File: src/rtl/stream_merge_4_1.sv
// Four-input round-robin merge into an output FIFO: a word accepted at one edge is visible the next cycle.
// Inputs are acked only while ap_start is high and the FIFO is not full; STREAM_MERGE_STATS_EN adds per-input transfer counters.
module stream_merge_4_1 #(
   parameter int PAYLOAD_BITS = 32,
   parameter int FIFO_DEPTH   = 4
) (
   input  logic                    ap_clk,
   input  logic                    ap_rst,
   input  logic                    ap_start,
   output logic                    ap_idle,
   input  logic [PAYLOAD_BITS-1:0] Input_1_V_V,
   input  logic                    Input_1_V_V_ap_vld,
   output logic                    Input_1_V_V_ap_ack,
   input  logic [PAYLOAD_BITS-1:0] Input_2_V_V,
   input  logic                    Input_2_V_V_ap_vld,
   output logic                    Input_2_V_V_ap_ack,
   input  logic [PAYLOAD_BITS-1:0] Input_3_V_V,
   input  logic                    Input_3_V_V_ap_vld,
   output logic                    Input_3_V_V_ap_ack,
   input  logic [PAYLOAD_BITS-1:0] Input_4_V_V,
   input  logic                    Input_4_V_V_ap_vld,
   output logic                    Input_4_V_V_ap_ack,
`ifdef STREAM_MERGE_STATS_EN
   output logic [15:0]             stat_in_1_cnt,
   output logic [15:0]             stat_in_2_cnt,
   output logic [15:0]             stat_in_3_cnt,
   output logic [15:0]             stat_in_4_cnt,
`endif
   output logic [PAYLOAD_BITS-1:0] Output_1_V_V,
   output logic                    Output_1_V_V_ap_vld,
   input  logic                    Output_1_V_V_ap_ack
);

   localparam int AW = $clog2(FIFO_DEPTH);
   localparam logic [AW-1:0] PTR_ONE  = AW'(1);
   localparam logic [AW:0]   CNT_ONE  = (AW+1)'(1);
   localparam logic [AW:0]   CNT_FULL = (AW+1)'(FIFO_DEPTH);

   logic [PAYLOAD_BITS-1:0] mem [FIFO_DEPTH];
   logic [AW-1:0]           wr_ptr;
   logic [AW-1:0]           rd_ptr;
   logic [AW:0]             count;
   logic [1:0]              prio;

   logic [3:0]              in_vld;
   logic [3:0]              in_ack;
   logic                    grant_any;
   logic [1:0]              grant_idx;
   logic [1:0]              cand;
   logic [PAYLOAD_BITS-1:0] in_sel;
   logic                    push;
   logic                    pop;

   assign in_vld = {Input_4_V_V_ap_vld, Input_3_V_V_ap_vld,
                    Input_2_V_V_ap_vld, Input_1_V_V_ap_vld};

   // Scan from the highest offset down so the last hit is the one closest to prio.
   always_comb begin
      grant_any = 1'b0;
      grant_idx = 2'd0;
      cand      = 2'd0;
      for (int i = 3; i >= 0; i--) begin
         cand = prio + 2'(i);
         if (in_vld[cand]) begin
            grant_any = 1'b1;
            grant_idx = cand;
         end
      end
   end

   always_comb begin
      in_sel = Input_1_V_V;
      case (grant_idx)
         2'd0:    in_sel = Input_1_V_V;
         2'd1:    in_sel = Input_2_V_V;
         2'd2:    in_sel = Input_3_V_V;
         default: in_sel = Input_4_V_V;
      endcase
   end

   // Full is judged on the registered count, so a same-cycle pop never frees a slot early.
   assign push   = grant_any & ap_start & ~ap_rst & (count != CNT_FULL);
   assign pop    = (count != '0) & Output_1_V_V_ap_ack;
   assign in_ack = push ? (4'b0001 << grant_idx) : 4'b0000;

   assign Input_1_V_V_ap_ack = in_ack[0];
   assign Input_2_V_V_ap_ack = in_ack[1];
   assign Input_3_V_V_ap_ack = in_ack[2];
   assign Input_4_V_V_ap_ack = in_ack[3];

   always_ff @(posedge ap_clk or posedge ap_rst) begin
      if (ap_rst) begin
         wr_ptr <= '0;
         rd_ptr <= '0;
         count  <= '0;
         prio   <= 2'd0;
      end else begin
         if (push) begin
            wr_ptr <= wr_ptr + PTR_ONE;
            prio   <= grant_idx + 2'd1;
         end
         if (pop) begin
            rd_ptr <= rd_ptr + PTR_ONE;
         end
         case ({push, pop})
            2'b10:   count <= count + CNT_ONE;
            2'b01:   count <= count - CNT_ONE;
            default: count <= count;
         endcase
      end
   end

   always_ff @(posedge ap_clk) begin
      if (push) begin
         mem[wr_ptr] <= in_sel;
      end
   end

   // Storage is not cleared on reset; the empty-gate keeps stale words off the output.
   assign Output_1_V_V_ap_vld = (count != '0);
   assign Output_1_V_V        = (count != '0) ? mem[rd_ptr] : '0;
   assign ap_idle             = (count == '0) && (in_vld == 4'b0000);

`ifdef STREAM_MERGE_STATS_EN
   logic [15:0] stat_cnt [4];

   always_ff @(posedge ap_clk or posedge ap_rst) begin
      if (ap_rst) begin
         for (int k = 0; k < 4; k++) begin
            stat_cnt[k] <= 16'd0;
         end
      end else begin
         for (int k = 0; k < 4; k++) begin
            if (in_ack[k]) begin
               stat_cnt[k] <= stat_cnt[k] + 16'd1;
            end
         end
      end
   end

   assign stat_in_1_cnt = stat_cnt[0];
   assign stat_in_2_cnt = stat_cnt[1];
   assign stat_in_3_cnt = stat_cnt[2];
   assign stat_in_4_cnt = stat_cnt[3];
`endif

endmodule

File: config.mk
export PLATFORM = ihp-sg13g2
export DESIGN_NAME = stream_merge_4_1
export DESIGN_NICKNAME = d
export VERILOG_FILES = /design/src/rtl/stream_merge_4_1.sv
export SDC_FILE = /design/constraint.sdc
export NUM_CORES = 1
export LEC_CHECK = 0
export BUFFER_PORTS_ARGS = -buffer_cell sg13g2_buf_4
export CAP_MARGIN = 20
export CORE_MARGIN = 20
export CORE_UTILIZATION = 30
export DETAILED_ROUTE_END_ITERATION = 8
export GPL_TIMING_DRIVEN = 1
export PLACE_DENSITY = 0.61
export SLEW_MARGIN = 20
export SYNTH_ARGS = -nofsm -noshare
export SYNTH_HDL_FRONTEND = slang
export SYNTH_SLANG_ARGS = --single-unit
File: constraint.sdc
create_clock -name ap_clk -period 1.96 [get_ports ap_clk]
set_input_delay 0.392 -clock ap_clk [delete_from_list [all_inputs] [get_ports ap_clk]]
set_output_delay 0.392 -clock ap_clk [all_outputs]
set_load 0.1 [all_outputs]
== Word-level counts from Yosys, hierarchy flattened ==
Memory sizes are Yosys's and may differ from the RTL's.
Cells that the tools add are included.

* Register bits after elaboration: 9
* Bits in latches: 0
* RAM bits: 128
* ROM bits: 0
* Output and inout port bits: 38
* Memories kept: 1

* Add/subtract/negate cells: 8
* Multiply operators: 0
* Divide/modulo/power cells: 0
* Order comparisons: 4
* Equality and inequality tests: 5
* Shifts and indexed selects: 1
* Muxes and demuxes: 22
* Bitwise operators: 5
* Reduce and logical (&&, ||, !) cells: 6

{| class="wikitable"
|+ Memories
! name !! depth !! width !! read ports !! clocked after Yosys merged registers in !! write ports !! line !! RTL
|-
| mem || 4 || 32 || 1 || 0 || 1 || 39 || <nowiki>logic [PAYLOAD_BITS-1:0] mem [FIFO_DEPTH];</nowiki>
|}

{| class="wikitable"
|+ Operators with widths
! cell !! number
|-
| $pmux 32 s3 || 1
|-
| $mux 32 || 1
|-
| $lt 2x3->1 const B || 4
|-
| $mux 1 || 10
|-
| $add 2x1->2 const B || 4
|-
| $bmux 1 s2 || 4
|-
| $mux 2 || 4
|-
| $pmux 3 s2 || 1
|-
| $add 2x2->2 const B || 2
|-
| $and 1x1->1 || 4
|-
| $eq 2x1->1 const B || 2
|-
| $eq 2x2->1 const B || 2
|-
| $logic_not 4->1 || 1
|-
| $mux 4 || 1
|-
| $shl 1x2->4 const A || 1
|-
| $add 3x1->3 const B || 1
|-
| $logic_not 3->1 || 1
|-
| $ne 3x3->1 const B || 1
|-
| $reduce_bool 3->1 || 1
|-
| $sub 3x1->3 const B || 1
|-
| $logic_not 2->1 || 1
|-
| $reduce_bool 2->1 || 1
|-
| $logic_and 1x1->1 || 1
|-
| $not 1->1 || 1
|}

== Depth between registers and ports, before layout ==
Gate-level depths: netlist (run 1).

* Depth after elaboration: 12
* Depth in mapped cells: 8

== Worst setup path after synthesis (run 1) ==
OpenSTA, ideal clock, no wires.

* Kind: input-to-output
* Start: input Input_3_V_V_ap_vld
* End: output Input_2_V_V_ap_ack
* Arrival time: 1.926 ns
* Required time: 1.568 ns
* Slack: -0.358 ns
* Stages on the path: 7
* Path buffers: 2
* Path through: nor2b_2 > or3_1 > a21oi_2 > buf_8 > buf_4 > inv_1 > nor3_1

* Cells in the longest elaborated chain, start to end: 10

{| class="wikitable"
|+ RTL lines
! item !! line !! RTL
|-
| start: declaration || 18 || <nowiki>input logic Input_3_V_V_ap_vld,</nowiki>
|-
| $bmux 1 s2 || 64 || <nowiki>if (in_vld[cand]) begin</nowiki>
|-
| $mux 1 (implied by the code) || 64 ||
|-
| $mux 1 (4 in a row) || 64 ||
|-
| $and 1x1->1 (3 in a row) || 82 || <nowiki>assign push = grant_any & ap_start & ~ap_rst & (count != CNT_FULL);</nowiki>
|-
| $mux 4 * || 84 || <nowiki>assign in_ack = push ? (4'b0001 << grant_idx) : 4'b0000;</nowiki>
|-
| end: declaration || 16 || <nowiki>output logic Input_2_V_V_ap_ack,</nowiki>
|}

Every way passes the cells marked *; elsewhere a longest branch is shown, timed or not. The select of a mux whose other input is x is not followed.

== Final worst setup path (run 1) ==
* Start: register rd_ptr[0]
* End: output Output_1_V_V[8]

* Cells in the longest elaborated chain, start to end: 2

{| class="wikitable"
|+ RTL lines
! item !! line !! RTL
|-
| start: declaration || 41 || <nowiki>logic [AW-1:0] rd_ptr;</nowiki>
|-
| start signal: assignment || 103 || <nowiki>rd_ptr <= rd_ptr + PTR_ONE;</nowiki>
|-
| $mem_v2 4x32 || - ||
|-
| $mux 32 || 121 || <nowiki>assign Output_1_V_V = (count != '0) ? mem[rd_ptr] : '0;</nowiki>
|-
| end: declaration || 29 || <nowiki>output logic [PAYLOAD_BITS-1:0] Output_1_V_V,</nowiki>
|}

No other way between the ends.

==> results of run 1 <==
==> final cells by class <==
class	instances	area, sq um	share of cell area [%]
Inverter	7	38.1	0.211
Sequential cell	137	6710	37.2
Timing Repair Buffer	235	3190	17.7
Clock inverter	9	49.0	0.272
Clock buffer	49	1500	8.35
Multi-Input combinational cell	276	5600	31.1
Tie cell	128	929	5.15
==> what timing repair did <==
action | CTS | global route
gates resized for setup | 2 | 1
setup endpoints to repair | 24 | 9
pin swaps | 0 | 1
setup buffers | 0 | 1
endpoints found under the hold margin | 0 | 0
==> placed cells by master (no fill, tap or decap), types with 2 or more instances in the layout <==
cell / instances
a21oi_1: 4
a21oi_2: 2
a221oi_1: 2
and2_1: 33
buf_1: 29
buf_16: 16
buf_2: 18
buf_4: 178
buf_8: 43
dfrbpq_1: 136
inv_1: 16
mux2_1: 128
mux4_1: 64
nand2_1: 6
nand2b_1: 4
nand3_1: 4
nand3b_1: 2
nor2_1: 4
nor2_2: 2
nor2b_2: 2
nor3_1: 5
o21ai_1: 2
tiehi: 128
xnor2_1: 6
==> worst paths after layout <==
kind                                  startpoint                    end  slack [ps]  depth (start not counted)
setup reg to reg             prio[0]$_DFFE_PP0P_    mem[1][2]$_DFFE_PP_         540                          7
hold reg to reg             mem[1][28]$_DFFE_PP_   mem[1][28]$_DFFE_PP_         310                          1
hold / removal               Output_1_V_V_ap_ack  rd_ptr[1]$_DFFE_PP0P_         230                          3
max in group asynchronous                 ap_rst  rd_ptr[1]$_DFFE_PP0P_        1410                          3
min in group asynchronous                 ap_rst    prio[1]$_DFFE_PP0P_         290                          2
setup / recovery           rd_ptr[0]$_DFFE_PP0P_        Output_1_V_V[8]         140                          4
==> stage by stage <==
step,worst slack (ps),instances,instance area (sq um)
2_1_floorplan,-358,586,13900
4_1_cts,37.5,840,18000
3_5_place_dp,204,782,16400
6_report,144,841,18000
3_3_place_gp,219,782,16400
5_1_grt,22.0,841,18000
==> cells by family (layout without fill, tap and decap cells) <==
logic type,Yosys count,after routing,synth area share [%]
simple gates,66,66,4.68
mux,192,192,36.6
xor+xnor,6,6,0.670
flops,137,137,51.7
other cells,1,128,0.0559
buf+inv,45,300,5.24
compound gates,12,12,1.05
==> power by group through the flow <==
stage	registers [mW]	logic [mW]	clock network, mW
2_1_floorplan	6.01	5.47	0
3_3_place_gp	6.24	7.03	0
3_5_place_dp	6.25	7.04	0
4_1_cts	6.22	7.08	3.50
5_1_grt	6.32	7.39	3.64
6_report	6.20	6.98	3.46
==> state kept, by name (all words and copies together) (netlist names) <==
| signal | count |
|---|---|
| count | 3 |
| rd_ptr | 2 |
| mem | 128 |
| prio | 2 |
| wr_ptr | 2 |
==> metal layers <==
metal / global-route usage (%) / vias to the layer above / wire [microns]
Metal4: 0 / 0 / 81
Metal5: 0 / - / 0
Metal3: 10.4 / 16 / 12900
Metal1: - / 2531 / -
Metal2: 13.9 / 1985 / 14400
==> critical path, cell delays in order, from the launching register on <==
cell and delay [ps]:
dfrbpq_2 280, buf_1 260, mux4_1 290, and2_1 80
buf_4 140
==> flow_summary.json, run 1 <==
{
  "status": "finished with violations",
  "violations": "fanout limit",
  "grt_overflow": 0,
  "power_frac_comb_pct": 41.9,
  "initial_core_util_pct": 30.6,
  "die-area_sq_mm": 0.0616,
  "antenna_found_initial": 0,
  "setup_viol": 0,
  "die_h_microns": 248,
  "yosysSeqAreaShare_pct": 51.7,
  "syn2layout_area_growth_pct": 38.7,
  "powerDensity_mw_per_mm2": 923,
  "period_needed_ps": 1820,
  "ys_types": 29,
  "fin_tns_setup_ps": 0,
  "total_power_mw": 16.6,
  "post-route-util_pct": 42.5,
  "drt-total-wl_microns": 27400,
  "drv_fanout": 1,
  "htreeDepth": 5,
  "synth_top_area_share_pct": 51.7,
  "timing.hold.ws_ps": 229,
  "nNetsFinal": 970,
  "wl_per_cell_microns": 32.6,
  "yosysMostFrequentCell": "dfrbpq_1",
  "nWellTaps": 0,
  "vias": 4532,
  "hold_viol_final": 0,
  "seqPwrFrac_pct": 37.3,
  "syn_area_per_cell_sq_um": 28.3,
  "yosys-top-cells-area": "dfrbpq_1 52%, mux4_1 19%, mux2_1 18%",
  "skew_ps": 5.54,
  "worstMarginPinSlew_ps": 298,
  "worstPathRequired_ps": 1570,
  "cts-buffers-inserted": 49,
  "cts_hold_buf": 0,
  "grt_max_degree": 17,
  "internal_power_mw": 11.4,
  "ys_ff_latch": 137,
  "syn_inst": 459,
  "cap_viol_max_count": 0,
  "drt-initial-drc-count": 127,
  "antennaDiodeCount": 0,
  "synth_ff_type": "dfrbpq_1",
  "place_hpwl_microns": 21200,
  "ir_drop_mv": 12.8,
  "io_pins": 174,
  "synth_top_cells_by_count": "137 x dfrbpq_1, 128 x mux2_1, 64 x mux4_1",
  "cts_tree": "built",
  "slew_viol_final": 0,
  "clkTransAtPathRegs_ps": 30,
  "cts-root-buf": "buf_8",
  "ant_nets": 0,
  "clk_latency_ps": 360,
  "synth_top_cell_by_area": "dfrbpq_1",
  "grt_pass1_vias": 5416,
  "min_period_over_period_pct": 92.7,
  "path_max_fanout": 7,
  "grt_pass1_wl_microns": 40700,
  "clockPowerShare_pct": 20.8,
  "via_per_inst": 5.39,
  "grt_usage_pct": 5.98,
  "rsz0062_at_grt": "no",
  "p_switching_mw": 5.28,
  "rows": 54,
  "clockBufferDepth": 3,
  "worstHoldPathType": "in2reg",
  "final_layout_size_suffix_gt1_share_pct": 31.3,
  "clock.fmax_ghz": 0.551,
  "drt-pass1-iter-count": 4,
  "crit_type": "reg2out",
  "fillers": 2464,
  "worst_setup_path_end_kind": "primary output",
  "drc": 0,
  "leakagePower_nw": 1690,
  "cp-start-kind": "flip-flop",
  "p_sw_share_pct": 31.7,
  "clock-sinks": 137,
  "syn_area_sq_mm": 0.0130,
  "core-area_sq_mm": 0.0424,
  "portBuffers": 173,
  "yosysWarnings": 1,
  "slew_headroom_pct": 88.1,
  "die_x_microns": 248,
  "critPathArrivalTime_ps": 1420,
  "gp_congestion": 0.555
}
No activity file was read; power rests on OpenSTA's default activity.
==> run 2: changes to the inputs <==
- CORE_MARGIN: 20 -> 17
- HOLD_SLACK_MARGIN: not set -> 0.12
- PLACE_DENSITY: 0.61 -> 0.63
- clock period: 1.96 -> 1.6 ns (I/O delays scaled with it)
==> run 2 against run 1 <==
The run still ends with fanout limit unresolved. Clock-buffer cell count did not move. Design area rose by 4.6%. Register-to-register slack got worse by 400 ps. Sequential cell count is the same. Wire length down 2.8%.
==> flow_summary.json, run 2 (synthesis results as in run 1) <==
{
  "status": "finished with violations",
  "violations": "fanout limit",
  "nNetsFinal": 997,
  "placed_cell_area_sq_mm": 0.0168,
  "reg_top3": "mem (128), count (3)",
  "clock.fmax_ghz": 0.644,
  "ff2ff_path_depth": 9,
  "clockBufferDepth": 3,
  "cp-start-kind": "flip-flop",
  "worst_setup_path_end_kind": "primary output",
  "clk_latency_ps": 380,
  "grt_overflow": 0,
  "wl_per_cell_microns": 30.7,
  "die_x_microns": 242,
  "max_stage_delay_ps": 200,
  "min_period_over_period_pct": 97.0,
  "powerDensity_mw_per_mm2": 1130,
  "ant_nets": 0,
  "critical_path.top_delay_family": "buffers and inverters",
  "initial_core_util_pct": 30.7,
  "ir_drop_mv": 11.5,
  "place_hpwl_microns": 20700,
  "leakagePower_nw": 1650,
  "via_per_inst": 5.35,
  "drc": 0,
  "slew_headroom_pct": 89.2,
  "top_usage_layer": "Metal2",
  "path_max_fanout": 4,
  "crit_chain": "nor2b_2, or3_1, a21oi_2, buf_8, buf_2, nor3_2, buf_8",
  "rsz0062_at_grt": "yes",
  "final_common_cell": "buf_4",
  "slew_viol_final": 0,
  "nWellTaps": 0,
  "drt-initial-drc-count": 137,
  "fin_tns_setup_ps": 0,
  "largest_register_ffs": 128,
  "finalInstanceArea_sq_mm": 0.0189,
  "worstHoldPathType": "in2async",
  "clock-sinks": 137,
  "gp_congestion": 0.541,
  "r2r-start": "prio[0]$_DFFE_PP0P_",
  "cts_tree": "built",
  "die-area_sq_mm": 0.0586,
  "largest_register": "mem",
  "hold_viol_final": 0,
  "io_pins": 174,
  "setup_ws_ps": 48.1,
  "crit_type": "reg2out",
  "r2r_slack_ps": 140,
  "core-area_sq_mm": 0.0423,
  "worstPathRequired_ps": 1280,
  "clkTransAtPathRegs_ps": 30,
  "critPathLaunch": "prio[0]$_DFFE_PP0P_",
  "antenna_found_initial": 0,
  "use_metal3_pct": 10.6,
  "period_needed_ps": 1550,
  "post-route-util_pct": 44.5,
  "grt_max_degree": 17,
  "syn2layout_area_growth_pct": 45.1,
  "critPathArrivalTime_ps": 1230,
  "skew_ps": 19.3,
  "path_common_cell": "buf_8",
  "drt-total-wl_microns": 26600,
  "layout_common_cells": "161 x buf_4, 130 x dfrbpq_1, 128 x mux2_1, 128 x tiehi, 78 x buf_8",
  "vias": 4642,
  "grt_usage_pct": 6.10,
  "drv_fanout": 1,
  "cp_slowest_cell": "dfrbpq_2",
  "cp-endpoint": "Input_1_V_V_ap_ack",
  "final_layout_size_suffix_gt1_share_pct": 34.3,
  "setup_viol": 0,
  "drt-pass1-iter-count": 4,
  "r2r_end": "mem[2][7]$_DFFE_PP_",
  "place_ws_ps": 45.0,
  "grt_pass1_wl_microns": 39900,
  "grt.metal4_usage_pct": 0,
  "path_buf_inv": 3,
  "worstMarginPinSlew_ps": 271,
  "antennaDiodeCount": 0,
  "cap_viol_max_count": 0,
  "crit_cells": 7,
  "grt_pass1_vias": 5435,
  "cts-root-buf": "buf_8",
  "die_h_microns": 242,
  "cts-buffers-inserted": 49,
  "rows": 54,
  "htreeDepth": 5,
  "portBuffers": 173,
  "grtUsagemetal2_pct": 14.1
}
==> run 2: cell count changes in the layout (fill, tap and decap cells not counted), moves of 3 or more <==
cell      delta
buf_8       +35
buf_4       -17
buf_1        +7
dfrbpq_1     -6
dfrbpq_2     +6
nor3_1       -4
nor3_2       +4
buf_16       +3
==> run 2: how the worst min path moves through the flow <==
stage                            end
6_report         prio[1]$_DFFE_PP0P_
5_1_grt          prio[1]$_DFFE_PP0P_
4_1_cts        rd_ptr[1]$_DFFE_PP0P_
3_5_place_dp    mem[1][25]$_DFFE_PP_
3_3_place_gp    mem[0][22]$_DFFE_PP_
2_1_floorplan    prio[1]$_DFFE_PP0P_
==> run 2: what timing repair did <==
item	in CTS	in global routing
setup buffers	5	14
gates resized for setup	37	21
pin swaps	2	5
gates cloned	0	0
endpoints found under the setup margin	37	30
hold buffers	0	0
hold endpoints to repair	0	0
==> run 2: worst register-to-register path, stage by stage (launching register included) <==
cell	delay (ps)
dfrbpq_2	200
nand2b_1	80
nand3_1	100
a21oi_2	110
buf_1	90
buf_1	110
buf_8	120
buf_1	110
mux4_1	290
mux2_1	140
==> run 2: area by class of cell <==
class | instances | area, sq um
clock buffers | 49 | 1500
clock inverters | 9 | 49.0
fillers | 2403 | 23500
inverters | 7 | 63.5
multi-input cells | 276 | 5630
flip-flops and latches | 137 | 6720
tie cells | 128 | 929
repair buffers | 262 | 3950
==> run 2: power by group <==
part           total (mW)  switching [mW]  internal [mW]
clock network        4.22            1.24           2.98
logic                9.58            4.80           4.78
registers            7.60           0.616           6.98
total                21.4            6.65           14.7
==> run 2: stage by stage <==
stage | power, mW | hold slack, ps | cells
CTS | 21.3 | 144 | 854
detailed placement | 16.5 | 310 | 791
floorplan | 14.2 | 291 | 586
global placement | 16.5 | 308 | 791
finish | 21.4 | 166 | 868
global route | 22.3 | 161 | 868
==> run 2: layer usage <==
| metal | vias to the layer above | wire length [microns] | share of wire (%) |
|---|---|---|---|
| Metal1 | 2595 | - | - |
| Metal2 | 2031 | 14100 | 53 |
| Metal3 | 16 | 12500 | 47 |
| Metal4 | 0 | 116 | 0.44 |
| Metal5 | - | 0 | 0 |
